This run uses the IHP SG13G2 PDK with a modified .lib file. The gates' delay, capacitance and power values were changed, so the results differ from those of the original IHP SG13G2. The other PDK files (.lef, .gds, wire RC) are unchanged.

`src/rtl/disp_share_arb.sv`:
```
// rtl/disp_share_arb.sv - round-robin owner of the shared 4-digit display with minimum hold time
module disp_share_arb #(
    parameter int          HOLD_CYCLES  = 200_000_000,
    parameter logic [15:0] IDLE_PATTERN = 16'h0000
) (
    input  logic        clk,
    input  logic        rst,
    input  logic [3:0]  req,
    input  logic [63:0] req_data,
    output logic [3:0]  grant,
    output logic        disp_valid,
    output logic [1:0]  disp_sel,
    output logic [15:0] disp_data
);

    localparam int CW = (HOLD_CYCLES > 2) ? $clog2(HOLD_CYCLES) : 1;
    localparam logic [CW-1:0] HOLD_MAX = CW'(HOLD_CYCLES - 1);

    typedef enum logic {IDLE, OWN} state_t;

    state_t        state;
    logic [1:0]    owner;
    logic [CW-1:0] hold_cnt;

    logic [1:0] win_all, win_oth, idx;
    logic       found_all, found_oth;

    // win_all searches all four starting after owner; win_oth excludes the owner itself
    always_comb begin
        win_all   = owner;
        win_oth   = owner;
        found_all = 1'b0;
        found_oth = 1'b0;
        idx       = owner;
        for (int k = 1; k <= 4; k++) begin
            idx = owner + 2'(k);
            if (!found_all && req[idx]) begin
                found_all = 1'b1;
                win_all   = idx;
            end
            if (k < 4 && !found_oth && req[idx]) begin
                found_oth = 1'b1;
                win_oth   = idx;
            end
        end
    end

    assign disp_sel = owner;

    always_ff @(posedge clk or posedge rst) begin
        if (rst) begin
            state      <= IDLE;
            owner      <= 2'd3;
            hold_cnt   <= '0;
            grant      <= 4'b0000;
            disp_valid <= 1'b0;
            disp_data  <= IDLE_PATTERN;
        end else begin
            case (state)
                IDLE: begin
                    if (found_all) begin
                        state      <= OWN;
                        owner      <= win_all;
                        grant      <= 4'b0001 << win_all;
                        disp_valid <= 1'b1;
                        hold_cnt   <= '0;
                        disp_data  <= req_data[16*win_all +: 16];
                    end
                end
                OWN: begin
                    if (hold_cnt != HOLD_MAX) begin
                        hold_cnt <= hold_cnt + CW'(1);
                        if (req[owner])
                            disp_data <= req_data[16*owner +: 16];
                    end else if (found_oth) begin
                        owner     <= win_oth;
                        grant     <= 4'b0001 << win_oth;
                        hold_cnt  <= '0;
                        disp_data <= req_data[16*win_oth +: 16];
                    end else if (req[owner]) begin
                        disp_data <= req_data[16*owner +: 16];
                    end else begin
                        state      <= IDLE;
                        grant      <= 4'b0000;
                        disp_valid <= 1'b0;
                        disp_data  <= IDLE_PATTERN;
                    end
                end
                default: state <= IDLE;
            endcase
        end
    end

endmodule

```
`config.mk`:
```
export PLATFORM = ihp-sg13g2
export DESIGN_NAME = disp_share_arb
export DESIGN_NICKNAME = d
export VERILOG_FILES = /design/src/rtl/disp_share_arb.sv
export SDC_FILE = /design/constraint.sdc
export NUM_CORES = 1
export LEC_CHECK = 0
export BUFFER_PORTS_ARGS = -buffer_cell sg13g2_buf_2
export CORE_UTILIZATION = 55
export DETAILED_ROUTE_END_ITERATION = 6
export HOLD_SLACK_MARGIN = 0.06
export LIB_FILES = /design/modified/sg13g2_stdcell_typ_1p20V_25C.lib
export PLACE_DENSITY = 0.89
export SYNTH_ARGS = -nofsm -noshare
export SYNTH_HDL_FRONTEND = slang
export SYNTH_SLANG_ARGS = --single-unit
```
`constraint.sdc`:
```
create_clock -name clk -period 1.4 [get_ports clk]
set_clock_uncertainty 0.2 [all_clocks]
set_input_delay 0.14 -clock clk [delete_from_list [all_inputs] [get_ports clk]]
set_output_delay 0.14 -clock clk [all_outputs]
set_load 0.01 [all_outputs]
```
`ihp-sg13g2_excerpts/config.mk`:
```
# Excerpt of ihp-sg13g2/config.mk
# The design's config.mk overrides what is set with ?=.
export DONT_USE_CELLS += \
sg13g2_lgcp_1 \
sg13g2_sighold \
sg13g2_slgcp_1 \
sg13g2_dfrbp_2
export IO_PLACER_V ?= Metal2
export IO_PLACER_H ?= Metal3
export CORE_MARGIN ?= 17.5
export PLACE_DENSITY ?= 0.65
export MIN_ROUTING_LAYER    ?= Metal2
export MAX_ROUTING_LAYER    ?= Metal5
```
`ihp-sg13g2_excerpts/tech.lef`:
```
# Excerpt of ihp-sg13g2/lef/sg13g2_tech.lef
LAYER Metal2
  TYPE ROUTING ;
  DIRECTION VERTICAL ;
  PITCH 0.48 ;
  WIDTH 0.20 ;
END Metal2
LAYER Metal3
  TYPE ROUTING ;
  DIRECTION HORIZONTAL ;
  PITCH 0.42 ;
  WIDTH 0.20 ;
END Metal3
LAYER Metal4
  TYPE ROUTING ;
  DIRECTION VERTICAL ;
  PITCH 0.48 ;
  WIDTH 0.20 ;
END Metal4
LAYER Metal5
  TYPE ROUTING ;
  DIRECTION HORIZONTAL ;
  PITCH 0.42 ;
  WIDTH 0.20 ;
END Metal5
# Excerpt of ihp-sg13g2/lef/sg13g2_stdcell.lef
SITE CoreSite
  CLASS CORE ;
  SIZE 0.48 BY 3.78 ;
END CoreSite
```
`ihp-sg13g2_excerpts/setRC.tcl`:
```
# Excerpt of ihp-sg13g2/setRC.tcl
# Resistance in kohm and capacitance in pF, per um of wire. Final timing uses extracted values instead.
set_layer_rc -layer Metal2 -resistance 2.53519E-03 -capacitance 1.69121E-04
set_layer_rc -layer Metal3 -resistance 1.54329E-03 -capacitance 1.82832E-04
set_layer_rc -layer Metal4 -resistance 6.31424E-04 -capacitance 1.66454E-04
set_layer_rc -layer Metal5 -resistance 6.84051E-04 -capacitance 8.57431E-05
set_wire_rc -signal -resistance 2.07259E-03 -capacitance 1.73072E-04
set_wire_rc -clock -resistance 2.48603E-03 -capacitance 1.44812E-04
```
`ihp-sg13g2_excerpts/modified/cells.lib`:
```
/* modified .lib: these are not the original PDK's values */
/* Excerpt of the modified library that the flow read. It holds, for a selection of cell families,
   the type with the most instances after synthesis (run 1). It also covers part of the worst setup
   path after layout (run 1). Delay tables are given for some arcs of that path, cut to the rows and
   columns near its slews and loads. Of an arc's conditions, only those that set its delay on the
   path are kept. Further tables are examples, with their first few index points only. Everything
   else is left out. */
/* /design/modified/sg13g2_stdcell_typ_1p20V_25C.lib (modified) */
library (sg13g2_stdcell_typ_1p20V_25C) {
  delay_model : table_lookup;
  capacitive_load_unit (1,pf);
  leakage_power_unit : "1pW";
  time_unit : "1ns";
  voltage_unit : "1V";
  nom_voltage : 1.2;
  power_lut_template (POWER_7x7ds1) {
    variable_1 : input_transition_time;
    variable_2 : total_output_net_capacitance;
  }
  lu_table_template (TIMING_DELAY_7x7ds1) {
    variable_1 : input_net_transition;
    variable_2 : total_output_net_capacitance;
  }
  power_lut_template (passive_POWER_7x1ds1) {
    variable_1 : input_transition_time;
  }
  cell (sg13g2_a21oi_1) {
    area : 9.072;
    cell_leakage_power : 155.689;
    pin (Y) {
      direction : "output";
      function : "!((A1*A2)+B1)";
    }
    pin (A1) {
      direction : "input";
      capacitance : 0.00280295;
    }
    pin (A2) {
      direction : "input";
      capacitance : 0.00283603;
    }
    pin (B1) {
      direction : "input";
      capacitance : 0.00267681;
    }
  }
  cell (sg13g2_a22oi_1) {
    area : 10.8486;
    pin (Y) {
      direction : "output";
      function : "!((A1*A2)+(B1*B2))";
      timing () {
        related_pin : "B2";
        timing_sense : negative_unate;
        timing_type : combinational;
        when : "(A1 * !A2)";
        cell_rise (TIMING_DELAY_7x7ds1) {
          index_1 ("0.0966, 0.174, 0.3294");
          index_2 ("0.001, 0.0234");
          values ( \
            "0.0606075, 0.171156", \
            "0.0745761, 0.197792", \
            "0.0934483, 0.245104" \
          );
        }
      }
    }
    pin (A1) {
      direction : "input";
      capacitance : 0.00288636;
    }
    pin (A2) {
      direction : "input";
      capacitance : 0.00287899;
    }
    pin (B1) {
      direction : "input";
      capacitance : 0.00282522;
    }
    pin (B2) {
      direction : "input";
      capacitance : 0.00280431;
    }
  }
  cell (sg13g2_and2_1) {
    area : 9.072;
    cell_leakage_power : 304.118;
    pin (X) {
      direction : "output";
      function : "(A*B)";
      timing () {
        related_pin : "A";
        timing_sense : positive_unate;
        timing_type : combinational;
        cell_rise (TIMING_DELAY_7x7ds1) {
          index_1 ("0.0186, 0.0966");
          index_2 ("0.001, 0.0234");
          values ( \
            "0.0497231, 0.101311", \
            "0.0738654, 0.126184" \
          );
        }
      }
    }
    pin (A) {
      direction : "input";
      capacitance : 0.00200862;
    }
    pin (B) {
      direction : "input";
      capacitance : 0.00200353;
    }
  }
  cell (sg13g2_buf_1) {
    area : 7.2576;
    cell_leakage_power : 148.928;
    pin (X) {
      direction : "output";
      function : "A";
    }
    pin (A) {
      direction : "input";
      capacitance : 0.00176544;
    }
  }
  cell (sg13g2_dfrbpq_1) {
    area : 48.9888;
    cell_leakage_power : 536.042;
    pin (Q) {
      direction : "output";
      function : "IQ";
      timing () {
        related_pin : "CLK";
        timing_sense : non_unate;
        timing_type : rising_edge;
        cell_rise (TIMING_DELAY_7x7ds1) {
          index_1 ("0.0186, 0.0966");
          index_2 ("0.001, 0.0234, 0.039");
          values ( \
            "0.0828454, 0.117425, 0.140382", \
            "0.102758, 0.137642, 0.160661" \
          );
        }
      }
    }
    pin (CLK) {
      direction : "input";
      capacitance : 0.00229883;
      internal_power () {
        rise_power (passive_POWER_7x1ds1) {
          index_1 ("0.0186, 0.0966");
          values ( \
            "0.0177853, 0.0171634" \
          );
        }
      }
    }
    pin (D) {
      direction : "input";
      capacitance : 0.00117828;
    }
    pin (RESET_B) {
      direction : "input";
      capacitance : 0.00422193;
    }
    ff (IQ,IQN) {
      clear : "RESET_B'";
      clocked_on : "CLK";
      next_state : "D";
    }
  }
  cell (sg13g2_dlygate4sd3_1) {
    area : 16.3296;
    pin (X) {
      direction : "output";
      function : "A";
      timing () {
        related_pin : "A";
        timing_sense : positive_unate;
        timing_type : combinational;
        cell_rise (TIMING_DELAY_7x7ds1) {
          index_1 ("0.0186, 0.0966, 0.174");
          index_2 ("0.001, 0.0234");
          values ( \
            "0.179427, 0.219937", \
            "0.200548, 0.241078", \
            "0.21615, 0.256637" \
          );
        }
      }
    }
    pin (A) {
      direction : "input";
      capacitance : 0.00117137;
    }
  }
  cell (sg13g2_inv_1) {
    area : 5.4432;
    cell_leakage_power : 68.0435;
    pin (Y) {
      direction : "output";
      function : "!(A)";
      timing () {
        related_pin : "A";
        timing_sense : negative_unate;
        timing_type : combinational;
        cell_fall (TIMING_DELAY_7x7ds1) {
          index_1 ("0.0186, 0.0966");
          index_2 ("0.0234, 0.039");
          values ( \
            "0.0634904, 0.093815", \
            "0.103708, 0.136824" \
          );
        }
      }
    }
    pin (A) {
      direction : "input";
      capacitance : 0.00243733;
    }
  }
  cell (sg13g2_mux4_1) {
    area : 38.1024;
    cell_leakage_power : 585.869;
    pin (X) {
      direction : "output";
      function : "(A0*(!S0*!S1))+(A1*(S0*!S1))+(A2*(!S0*S1))+(A3*(S0*S1))";
      timing () {
        related_pin : "A0";
        timing_sense : positive_unate;
        timing_type : combinational;
        cell_rise (TIMING_DELAY_7x7ds1) {
          index_1 ("0.0186, 0.0966");
          index_2 ("0.001, 0.0234, 0.039");
          values ( \
            "0.115494, 0.182427, 0.220199", \
            "0.143175, 0.210221, 0.248007" \
          );
        }
      }
      internal_power () {
        related_pin : "S1";
        rise_power (POWER_7x7ds1) {
          index_1 ("0.0186, 0.0966");
          index_2 ("0.001, 0.0234");
          values ( \
            "0.00862631, 0.00897338", \
            "0.00896665, 0.00938703" \
          );
        }
      }
    }
    pin (A0) {
      direction : "input";
      capacitance : 0.00322758;
    }
    pin (A1) {
      direction : "input";
      capacitance : 0.0032013;
    }
    pin (A2) {
      direction : "input";
      capacitance : 0.00322602;
    }
    pin (A3) {
      direction : "input";
      capacitance : 0.00329766;
    }
    pin (S0) {
      direction : "input";
      capacitance : 0.00956858;
    }
    pin (S1) {
      direction : "input";
      capacitance : 0.00582094;
    }
  }
  cell (sg13g2_nand2_1) {
    area : 7.2576;
    cell_leakage_power : 134.055;
    pin (Y) {
      direction : "output";
      function : "!(A*B)";
    }
    pin (A) {
      direction : "input";
      capacitance : 0.00222217;
    }
    pin (B) {
      direction : "input";
      capacitance : 0.00229315;
    }
  }
  cell (sg13g2_nand3_1) {
    area : 9.072;
    pin (Y) {
      direction : "output";
      function : "!(A*B*C)";
      timing () {
        related_pin : "A";
        timing_sense : negative_unate;
        timing_type : combinational;
        cell_fall (TIMING_DELAY_7x7ds1) {
          index_1 ("0.0966, 0.174, 0.3294");
          index_2 ("0.001, 0.0234, 0.039");
          values ( \
            "0.0624785, 0.195373, 0.279607", \
            "0.0770699, 0.227096, 0.312997", \
            "0.0973314, 0.280086, 0.374512" \
          );
        }
      }
    }
    pin (A) {
      direction : "input";
      capacitance : 0.00221742;
    }
    pin (B) {
      direction : "input";
      capacitance : 0.00231731;
    }
    pin (C) {
      direction : "input";
      capacitance : 0.00229396;
    }
  }
  cell (sg13g2_nor2_1) {
    area : 7.2576;
    cell_leakage_power : 169.164;
    pin (Y) {
      direction : "output";
      function : "!(A+B)";
    }
    pin (A) {
      direction : "input";
      capacitance : 0.00252376;
    }
    pin (B) {
      direction : "input";
      capacitance : 0.00242282;
    }
  }
  cell (sg13g2_nor4_1) {
    area : 10.8864;
    pin (Y) {
      direction : "output";
      function : "!(A+B+C+D)";
      timing () {
        related_pin : "A";
        timing_sense : negative_unate;
        timing_type : combinational;
        cell_rise (TIMING_DELAY_7x7ds1) {
          index_1 ("0.0186, 0.0966, 0.174");
          index_2 ("0.001, 0.0234");
          values ( \
            "0.112394, 0.371124", \
            "0.136926, 0.396413", \
            "0.153272, 0.415143" \
          );
        }
      }
    }
    pin (A) {
      direction : "input";
      capacitance : 0.002479;
    }
    pin (B) {
      direction : "input";
      capacitance : 0.00249249;
    }
    pin (C) {
      direction : "input";
      capacitance : 0.00246703;
    }
    pin (D) {
      direction : "input";
      capacitance : 0.00235105;
    }
  }
  cell (sg13g2_o21ai_1) {
    area : 9.072;
    cell_leakage_power : 192.493;
    pin (Y) {
      direction : "output";
      function : "!((A1+A2)*B1)";
      timing () {
        related_pin : "A1";
        timing_sense : negative_unate;
        timing_type : combinational;
        cell_rise (TIMING_DELAY_7x7ds1) {
          index_1 ("0.0186, 0.0966");
          index_2 ("0.001, 0.0234");
          values ( \
            "0.0461206, 0.154303", \
            "0.0657903, 0.176662" \
          );
        }
      }
      internal_power () {
        related_pin : "B1";
        rise_power (POWER_7x7ds1) {
          index_1 ("0.0186, 0.0966");
          index_2 ("0.001, 0.0234, 0.039");
          values ( \
            "0.0022785, 0.00296946, 0.0029592", \
            "0.00207216, 0.00265191, 0.00270434" \
          );
        }
      }
    }
    pin (A1) {
      direction : "input";
      capacitance : 0.00377614;
    }
    pin (A2) {
      direction : "input";
      capacitance : 0.00374147;
    }
    pin (B1) {
      direction : "input";
      capacitance : 0.00359479;
    }
  }
  cell (sg13g2_or3_1) {
    area : 12.7008;
    cell_leakage_power : 209.708;
    pin (X) {
      direction : "output";
      function : "(A+B+C)";
      timing () {
        related_pin : "A";
        timing_sense : positive_unate;
        timing_type : combinational;
        cell_rise (TIMING_DELAY_7x7ds1) {
          index_1 ("0.0186, 0.0966");
          index_2 ("0.001, 0.0234");
          values ( \
            "0.0497084, 0.101792", \
            "0.0811903, 0.133577" \
          );
        }
      }
    }
    pin (A) {
      direction : "input";
      capacitance : 0.00267206;
    }
    pin (B) {
      direction : "input";
      capacitance : 0.00260346;
    }
    pin (C) {
      direction : "input";
      capacitance : 0.00247517;
    }
  }
  cell (sg13g2_xor2_1) {
    area : 14.5152;
    cell_leakage_power : 275.377;
    pin (X) {
      direction : "output";
      function : "(A^B)";
      timing () {
        related_pin : "A";
        timing_sense : non_unate;
        timing_type : combinational;
        cell_rise (TIMING_DELAY_7x7ds1) {
          index_1 ("0.0186, 0.0966, 0.174");
          index_2 ("0.001, 0.0234");
          values ( \
            "0.0387593, 0.12584", \
            "0.0576441, 0.147686", \
            "0.069201, 0.166076" \
          );
        }
      }
    }
    pin (A) {
      direction : "input";
      capacitance : 0.00453876;
    }
    pin (B) {
      direction : "input";
      capacitance : 0.00405713;
    }
  }
}
```
# results with the modified .lib
======== Cells and area after synthesis (run 1), for the excerpt's cell types ========
instances and area
  cell type                      count  area of all instances (um2)
  dfrbpq_1                       52     2547.4
  o21ai_1                        43     390.1
  nand2_1                        37     268.5
  mux4_1                         33     1257.4
  nand3_1                        28     254.0
  buf_1                          23     166.9
  a21oi_1                        22     199.6
  or3_1                          20     254.0
  nor2_1                         10     72.6
  inv_1                          10     54.4
  and2_1                         6      54.4
  nor4_1                         3      32.7
  xor2_1                         2      29.0
  a22oi_1                        2      21.7
  types not in the excerpt (19)  106    1250.1
  all cells                      397    6852.9

======== Worst setup path after layout (run 1), arc by arc ========
Loads are pin plus wire capacitance. Wire resistance can move a delay away from a plain table lookup.
launch
  path kind ............................... reg-to-reg
  launch clock arrival .................... 0.1092 ns
arcs
  cell type      arc     edge in and out  input wire delay (ns)  slew at the input (ns)  fanout  load (pF)  cell delay (ns)  output arrival (ns)
  dfrbpq_1       CLK->Q  rise->rise       0.0000                 0.0225                  2       0.0056     0.0910           0.2001
  dlygate4sd3_1  A->X    rise->rise       0.0000                 0.0179                  2       0.0092     0.1939           0.3941
  inv_1          A->Y    rise->fall       0.0001                 0.0294                  5       0.0236     0.0694           0.4636
  nor4_1         A->Y    fall->rise       0.0002                 0.0678                  1       0.0083     0.2119           0.6758
  nand3_1        A->Y    rise->fall       0.0001                 0.2033                  1       0.0119     0.1567           0.8326
  a22oi_1        B2->Y   fall->rise       0.0002                 0.1291                  2       0.0100     0.1127           0.9455
  buf_1          A->X    rise->rise       0.0001                 0.0971                  8       0.0370     0.0970           1.0427
  nand2b_1       A_N->Y  rise->rise       0.0008                 0.0813                  1       0.0054     0.0826           1.1261
  nand3_1        B->Y    rise->fall       0.0001                 0.0322                  1       0.0083     0.0922           1.2184
at the end point
  data arrival time ....................... 1.2185 ns
  required time ........................... 1.2410 ns
  setup slack ............................. 0.0225 ns

# results with the modified .lib
==> results.yml, run 1 <==
logic_synthesis:
  synth_nets: 467
  avgSynthCellArea_um2: 17.3
  synthCells: 397
  synthDistinctLibCells: 33
  ys.flop_type: "dfrbpq_1"
  syn_area_mm2: 0.00685
  synth-seq-cells: 52
  ys_seq_area_frac: 0.372
  yosys_warnings: 1
cells_and_area:
  final_util: 0.720
  post_layout_nonfiller_instances: 571
  area_growth_pct: 28.2
  final_common_cell: "buf_2"
  n_fill_cell: 475
  fin_nets: 639
  layout_common_cells: "buf_2 (99), dlygate4sd3_1 (54), dfrbpq_1 (52)"
  diodes: 0
  drive_gt1_frac: 0.217
floorplan:
  start_util: 0.561
  die_height_um: 147
  rows: 29
  num_io_pins: 93
  die_w_um: 147
  nWellTaps: 0
  core_mm2: 0.0122
  dieArea_mm2: 0.0215
route:
  vias: 4358
  drc: 0
  drt_first_pass_iters: 4
  wl_per_cell_um: 33.4
  drtAntennaViolNets: 0
  viasPerCell: 7.63
  wl_um: 19000
  drtIter0Drc: 557
flow_run:
  max-cap-violations: 0
place:
  port_buffers: 92
  post-dp-hpwl_um: 12100
  routabilityCongestion: 0.582
  dp_cells: 492
power:
  leakagePower_nw: 535
  vdd.ir_drop.worst_uv: 10900
  p_per_area_mw_per_mm2: 711
  finalPower_mw: 6.24
clock_network:
  clk_pin_slew_worst_paths_ps: 30
  cts_buffers: 9
  cts_tree: "done"
  clkSinkCount: 52
  cts_root_buf: "buf_4"
  insertion_delay_ps: 110
  cts_max_level: 3
  clockBufferDepth: 2
critical_path:
  ff2ff_setup_slack_ps: 20
  worstReg2RegStart: "hold_cnt[4]$_DFFE_PP0P_"
  critPathArrivalTime_ps: 1220
  rr_worst_depth: 8
  crit_path_end_kind: "flip-flop"
  path_cells: "dlygate4sd3_1 -> inv_1 -> nor4_1 -> nand3_1 -> a22oi_1 -> buf_1 -> nand2b_1 -> nand3_1"
  slowest_delay_ps: 210
  cp-start-kind: "flip-flop"
  reg2reg_to: "disp_data[5]$_DFFE_PP0P_"
  slowest_stage: "nor4_1"
  cp_common_cell: "nand3_1"
  cp_max_fo: 8
  cp.required_ps: 1240
  crit_type: "reg -> reg"
global_routing:
  grt_pass1_vias: 4135
  grt_use_total: 0.118
  grt.overflow.total: 0
  antenna_found_initial: 0
  grt_max_degree: 9
  grt_pass1_wl_um: 29000
sta:
  max_freq_mhz: 726
  finalHoldViolCount: 0
  fin_crit_sh: 0.984
  tightest_slew_ps: 320
  whs_ps: 65.8
  setup_violations: 0
  slew_violations: 0
  slew-limit-headroom: 0.872
  min_period_ps: 1380
  fanout_violations: 0
hold_path:
  whs_path_depth: 3
  holdPathEnd: "hold_cnt[10]$_DFFE_PP0P_"
  holdCritPathClass: "reg -> reg"
  hold_start: "hold_cnt[9]$_DFFE_PP0P_"
run_status:
  status: "complete, no violations"
==> state kept, by name (all words and copies together), names as in the netlist <==
| signal | flops |
|---|---|
| disp_data | 16 |
| hold_cnt | 28 |
| state | 1 |
| disp_valid | 1 |
| disp_sel | 2 |
| grant | 4 |
==> final cells by class <==
class,instances,area [um2],area share
clock buffers,9,131,0.0149
clock inverters,4,21.8,0.00248
inverters,10,54.4,0.00620
multi-input cells,293,3890,0.442
flip-flops and latches,52,2550,0.290
repair buffers,203,2140,0.244
==> logic make-up (layout without fill, tap and decap cells) <==
group,count (synthesis),in the layout,share of synthesized area
flip-flops,52,52,0.372
multiplexers,37,37,0.194
AO/OA/AOI/OAI,86,86,0.125
XOR/XNOR,2,2,0.00424
AND/OR/NAND/NOR,168,168,0.241
buffers and inverters,52,226,0.0635
==> layer usage <==
metal	GRT usage	vias to the layer above	wire (um)
Metal3	0.150	416	6910
Metal2	0.327	2047	9420
Metal5	0	-	41
Metal1	-	1885	-
Metal4	0.0217	10	2670
==> how the worst max path moves through the flow <==
stage	start	end	cells after the start
6_report	hold_cnt[4]$_DFFE_PP0P_	disp_data[5]$_DFFE_PP0P_	8
5_1_grt	hold_cnt[4]$_DFFE_PP0P_	hold_cnt[23]$_DFFE_PP0P_	11
4_1_cts	hold_cnt[4]$_DFFE_PP0P_	hold_cnt[1]$_DFFE_PP0P_	9
3_5_place_dp	hold_cnt[7]$_DFFE_PP0P_	hold_cnt[1]$_DFFE_PP0P_	8
3_3_place_gp	req[0]	hold_cnt[22]$_DFFE_PP0P_	8
2_1_floorplan	disp_sel[1]$_DFFE_PP1P_	disp_data[12]$_DFFE_PP0P_	11
==> critical path: cells and delay by family, from the launching register on <==
family	cells	cell delay, ps
simple gates	4	540
buf+inv	3	360
compound gates	1	110
flops	1	90
==> Yosys cell counts (3+ instances only) <==
library cell	number	area [um2]
dfrbpq_1	52	2550
o21ai_1	43	390
nand2_1	37	269
mux4_1	33	1260
nand3_1	28	254
buf_1	23	167
a21oi_1	22	200
nand2b_1	22	200
or3_1	20	254
a21o_1	15	191
buf_2	13	118
nand4_1	11	120
inv_1	10	54.4
nor2_1	10	72.6
nor3_1	8	72.6
and2_1	6	54.4
buf_4	5	72.6
nor4_2	5	109
mux2_1	4	72.6
and4_1	3	43.5
nor2b_1	3	27.2
nor4_1	3	32.7
or2_1	3	27.2
==> per-stage QoR <==
step                      worst slack [ps]  setup TNS [ps]  area, um2
after floorplan                        253               0       6850
after CTS                             47.3               0       8670
after global placement                 171               0       7640
after detailed placement              95.6               0       7640
after global routing                 -52.8            -552       8780
final                                 22.5               0       8780
==> timing repair <==
action                     4_1_cts  5_1_grt
setup buffers                    0       12
hold buffers                    54        0
hold endpoints to repair        54        0
setup endpoints to repair        0       48
resized for setup                0        5
==> power breakdown <==
part	internal, mW	switching, mW
Clock	0.467	0.320
Combinational	1.19	0.491
Sequential	3.68	0.0920
(Power assumes the default switching activity.)
==> inputs of run 2 (changes only) <==
--- a/config.mk
+++ b/config.mk
@@ -12,2 +12,3 @@
 export LIB_FILES = /design/modified/sg13g2_stdcell_typ_1p20V_25C.lib
+export MAX_ROUTING_LAYER = Metal4
 export PLACE_DENSITY = 0.89
--- a/constraint.sdc
+++ b/constraint.sdc
@@ -4,2 +4,2 @@
 set_output_delay 0.14 -clock clk [all_outputs]
-set_load 0.01 [all_outputs]
+set_load 0.02 [all_outputs]
# results with the modified .lib
==> run 2 against run 1 <==
  * The run now ends with setup timing unresolved
  * Final cell count is the same
  * Critical path depth grew 3
  * Count of clock-buffer cells in the layout is the same
  * Critical endpoint is now hold_cnt[23]$_DFFE_PP0P_
==> results.yml, run 2 (synthesis results as in run 1) <==
cells_and_area:
  top_regs: "hold_cnt: 28 flops, disp_data: 16 flops, grant: 4 flops"
  area_growth_pct: 28.2
  final_util: 0.720
  n_fill_cell: 476
  drive_gt1_frac: 0.217
  final_common_cell: "buf_2"
  largest_register: "hold_cnt"
  layout_common_cells: "buf_2 (100), dlygate4sd3_1 (54), dfrbpq_1 (52)"
  fin_nets: 639
  diodes: 0
  largest_register_ffs: 28
clock_network:
  insertion_delay_ps: 110
  cts_tree: "done"
  cts_buffers: 9
  clk_pin_slew_worst_paths_ps: 30
  cts_root_buf: "buf_4"
  clkSinkCount: 52
  clockBufferDepth: 2
  cts_max_level: 3
place:
  port_buffers: 92
  routabilityCongestion: 0.731
  post-dp-hpwl_um: 12100
  pre_cts_slack_ps: 95.6
floorplan:
  rows: 29
  num_io_pins: 93
  dieArea_mm2: 0.0215
  nWellTaps: 0
  core_mm2: 0.0122
  die_w_um: 147
  die_height_um: 147
  start_util: 0.561
hold_path:
  whs_path_depth: 3
  holdCritPathClass: "reg -> reg"
route:
  wl_per_cell_um: 33.6
  dr_wl_metal3_um: 7040
  vias: 4374
  drc: 0
  drtAntennaViolNets: 0
  viasPerCell: 7.66
  wl_metal4_um: 2470
  wl_um: 19200
  drt_first_pass_iters: 5
  metal2Wirelength_um: 9690
  drtIter0Drc: 548
sta:
  fin_setup_tns_ps: -12.0
  fin_crit_sh: 1.01
  slew-limit-headroom: 0.870
  min_period_ps: 1410
  timing.final.ws_setup_ps: -12.0
  fanout_violations: 0
  finalHoldViolCount: 0
  setup_violations: 1
  max_freq_mhz: 708
  tightest_slew_ps: 326
  slew_violations: 0
power:
  leakagePower_nw: 534
  p_seq_frac: 0.600
  switching_share: 0.151
  p_sw_mw: 0.949
  vdd.ir_drop.worst_uv: 11000
  power.internal_mw: 5.34
  p_per_area_mw_per_mm2: 716
  clkPwrFrac: 0.125
  pwr-share-comb: 0.274
  finalPower_mw: 6.29
critical_path:
  critPathArrivalTime_ps: 1260
  cp_max_fo: 8
  crit_type: "reg -> reg"
  crit_path_end_kind: "flip-flop"
  cp-start-kind: "flip-flop"
  cp.required_ps: 1250
  ff2ff_setup_slack_ps: -10
  rr_worst_depth: 11
global_routing:
  grt.overflow.total: 0
  grt_max_degree: 9
  grt_pass1_vias: 4129
  antenna_found_initial: 0
  grt_use_total: 0.164
  grt_pass1_wl_um: 29000
flow_run:
  max-cap-violations: 0
run_status:
  violations: "setup timing"
  status: "complete, but fails checks"
-- run 2: cell types whose count changed in the layout (fill, tap and decap cells not counted) --
cell,previous run,this run
buf_1,50,49
buf_2,99,100
or3_1,19,20
or3_2,1,0
-- run 2: cell type report --
| cell class | count | area [um2] | area share |
|---|---|---|---|
| clock inverter | 4 | 21.8 | 0.00248 |
| timing repair buffer | 203 | 2140 | 0.244 |
| clock buffer | 9 | 131 | 0.0149 |
| multi-input combinational | 293 | 3880 | 0.442 |
| inverter | 10 | 54.4 | 0.00620 |
| sequential | 52 | 2550 | 0.290 |
-- run 2: path summary, 6_finish.rpt --
kind / from / to
worst max-delay path: hold_cnt[0]$_DFFE_PP0P_ / hold_cnt[23]$_DFFE_PP0P_
worst min-delay path: hold_cnt[21]$_DFFE_PP0P_ / hold_cnt[22]$_DFFE_PP0P_
worst max register to register: hold_cnt[0]$_DFFE_PP0P_ / hold_cnt[23]$_DFFE_PP0P_
worst min register to register: hold_cnt[21]$_DFFE_PP0P_ / hold_cnt[22]$_DFFE_PP0P_
max in group asynchronous: rst / disp_data[15]$_DFFE_PP0P_
min in group asynchronous: rst / disp_data[12]$_DFFE_PP0P_
-- run 2: per-layer routing --
layer | vias up | share of wire | track usage
Metal1 | 1883 | - | -
Metal5 | - | 0 | -
Metal4 | 0 | 0.13 | 0.0232
Metal3 | 401 | 0.37 | 0.150
Metal2 | 2090 | 0.50 | 0.325
-- run 2: timing repair --
| item | CTS | global route |
|---|---|---|
| resized for setup | 0 | 4 |
| hold buffers | 54 | 0 |
| endpoints found under the hold margin | 54 | 0 |
| setup endpoints to repair | 0 | 48 |
| setup buffers | 0 | 12 |
-- run 2: through the flow --
stage          hold slack, ps  instances  area [um2]
6_report                 67.0        571        8780
5_1_grt                  67.9        571        8780
4_1_cts                  62.1        559        8670
3_5_place_dp            -27.6        492        7640
3_3_place_gp            -31.4        492        7640
2_1_floorplan           -38.9        397        6850
-- run 2: critical path: stages, from the launching register on --
cell      delay, ps
dfrbpq_1        120
nand4_1         160
buf_1            80
nor3_2          140
nand4_1         130
buf_1            60
a221oi_1        100
buf_2            50
buf_2            60
buf_1            80
o21ai_1          70
a21oi_1          80
-- run 2: power groups by stage --
stage | Combinational (mW) | Sequential (mW) | Clock, mW
2_1_floorplan | 0.684 | 3.84 | 0
3_3_place_gp | 1.08 | 3.80 | 0
3_5_place_dp | 1.11 | 3.82 | 0
4_1_cts | 1.67 | 3.76 | 0.767
5_1_grt | 1.79 | 3.79 | 0.847
6_report | 1.73 | 3.78 | 0.788
==> inputs of run 3 (changes only) <==
Settings changed: CORE_UTILIZATION 55 to 25, CTS_CLUSTER_SIZE set to 5, PLACE_DENSITY 0.89 to 0.5.
Clock period 1.4 ns to 1.3 ns, I/O delays scaled along.
# results with the modified .lib
==> run 3 against run 2 <==
  * Non-clock buffer count up 17
  * Sequential cell count did not move
  * Sequential power is 7.4% higher
  * Wire length down 13%
  * Setup slack gained 84 ps
  * Global-route usage fell by 8.7 points
  * Design area increased by 2.9%
  * The run now ends clean
==> results.yml, run 3 (synthesis results as in run 1) <==
route:
  drc: 0
  drt_first_pass_iters: 4
  drtAntennaViolNets: 0
  viasPerCell: 6.23
  vias: 3666
  wl_um: 16600
  wl_per_cell_um: 28.3
  drtIter0Drc: 162
critical_path:
  cp.required_ps: 1120
  reg2reg_to: "disp_valid$_DFFE_PP0P_"
  crit_path_end_kind: "flip-flop"
  slowest_delay_ps: 200
  path_cells: "buf_1 -> or2_1 -> nor4_2 -> nor3_2 -> nor2_1 -> a21o_1 -> a22oi_1 -> dlygate4sd3_1"
  cp-start-kind: "flip-flop"
  worstReg2RegStart: "disp_sel[0]$_DFFE_PP1P_"
  cp_max_fo: 7
  slowest_stage: "dlygate4sd3_1"
  crit_type: "reg -> reg"
  critPathArrivalTime_ps: 1050
  rr_worst_depth: 8
  ff2ff_setup_slack_ps: 70
cells_and_area:
  largest_register_ffs: 28
  diodes: 0
  top_regs: "hold_cnt: 28 flops, disp_data: 16 flops, grant: 4 flops"
  final_util: 0.337
  final_common_cell: "buf_2"
  finalInstanceArea_mm2: 0.00904
  drive_gt1_frac: 0.221
  layout_common_cells: "buf_2 (105), dlygate4sd3_1 (59), buf_1 (56)"
  area_growth_pct: 31.9
  largest_register: "hold_cnt"
  post_layout_nonfiller_instances: 588
  fin_nets: 656
place:
  pre_cts_slack_ps: 40.7
  dp_cells: 507
  post-dp-hpwl_um: 12800
  routabilityCongestion: 0.756
  port_buffers: 92
  placed_area_mm2: 0.00776
power:
  clkPwrFrac: 0.188
  switching_share: 0.134
  p_seq_frac: 0.558
  leakagePower_nw: 2380
  pwr-share-comb: 0.254
  power.internal_mw: 6.30
  vdd.ir_drop.worst_uv: 9800
  finalPower_mw: 7.27
  p_sw_mw: 0.972
  p_per_area_mw_per_mm2: 805
flow_run:
  max-cap-violations: 0
sta:
  whs_ps: 63.7
  fin_setup_tns_ps: 0
  setup_violations: 0
  timing.final.ws_setup_ps: 71.5
  fin_crit_sh: 0.945
  max_freq_mhz: 814
  fanout_violations: 0
  finalHoldViolCount: 0
  slew_violations: 0
  min_period_ps: 1230
  rsz0062_at_grt: "true"
  slew-limit-headroom: 0.911
  tightest_slew_ps: 222
clock_network:
  cts_buffers: 9
  clkSinkCount: 52
  cts_max_level: 3
  cts_tree: "done"
  cts_root_buf: "buf_8"
  clockBufferDepth: 2
  clk_pin_slew_worst_paths_ps: 20
  insertion_delay_ps: 80
run_status:
  status: "complete, no violations"
global_routing:
  grt_use_total: 0.0778
  grt_max_degree: 9
  grt_pass1_vias: 3962
  grt.overflow.total: 0
  antenna_found_initial: 0
  grt_pass1_wl_um: 26200
floorplan:
  dieArea_mm2: 0.0402
  die_height_um: 201
  rows: 43
  core_mm2: 0.0268
  num_io_pins: 93
  nWellTaps: 0
  start_util: 0.255
  die_w_um: 201
hold_path:
  holdPathEnd: "hold_cnt[25]$_DFFE_PP0P_"
  whs_path_depth: 3
  hold_start: "hold_cnt[24]$_DFFE_PP0P_"
  holdCritPathClass: "reg -> reg"
## run 3: what timing repair did
| action | in CTS | in global routing |
|---|---|---|
| setup buffers | 0 | 9 |
| endpoints found under the hold margin | 53 | 0 |
| endpoints found under the setup margin | 0 | 39 |
| gates resized for setup | 0 | 6 |
| hold buffers | 59 | 0 |
## run 3: power groups by stage
stage | Combinational (mW) | Sequential [mW] | Clock [mW]
6_report | 1.85 | 4.06 | 1.37
5_1_grt | 1.95 | 4.08 | 1.45
4_1_cts | 1.84 | 4.06 | 1.39
3_5_place_dp | 1.21 | 4.10 | 0
3_3_place_gp | 1.20 | 4.10 | 0
2_1_floorplan | 0.737 | 4.14 | 0
## run 3: worst max-delay path, delay by kind of cell, from the launching register on
family / cells / cell delay, ps
AOI/OAI and AO/OA: 2 / 140
buffers and inverters: 2 / 250
DFF: 1 / 110
and+or+nand+nor: 4 / 450
## run 3: how the worst max path moves through the flow
stage | slack (ps) | start | endpoint
after global placement | 60 | hold_cnt[7]$_DFFE_PP0P_ | hold_cnt[19]$_DFFE_PP0P_
after CTS | 30 | disp_sel[0]$_DFFE_PP1P_ | disp_valid$_DFFE_PP0P_
final | 70 | disp_sel[0]$_DFFE_PP1P_ | disp_valid$_DFFE_PP0P_
after global routing | -10 | disp_sel[0]$_DFFE_PP1P_ | disp_valid$_DFFE_PP0P_
after detailed placement | 40 | hold_cnt[8]$_DFFE_PP0P_ | disp_data[3]$_DFFE_PP0P_
after floorplan | 150 | disp_sel[1]$_DFFE_PP1P_ | disp_data[12]$_DFFE_PP0P_
## run 3: area by class of cell
class	instances	area, um2
Clock inverter	4	21.8
Timing Repair Buffer	220	2320
Inverter	10	54.4
Fill cell	1790	17800
Multi-Input combinational cell	293	3880
Sequential cell	52	2550
Clock buffer	9	212
## run 3: metal layers
metal   up-vias  GRT usage  wire length [um]
Metal1     1923          -                 -
Metal2     1668      0.131              8400
Metal3       75     0.0962              7840
Metal4        0   0.000888               406
Metal5        -          -                 0
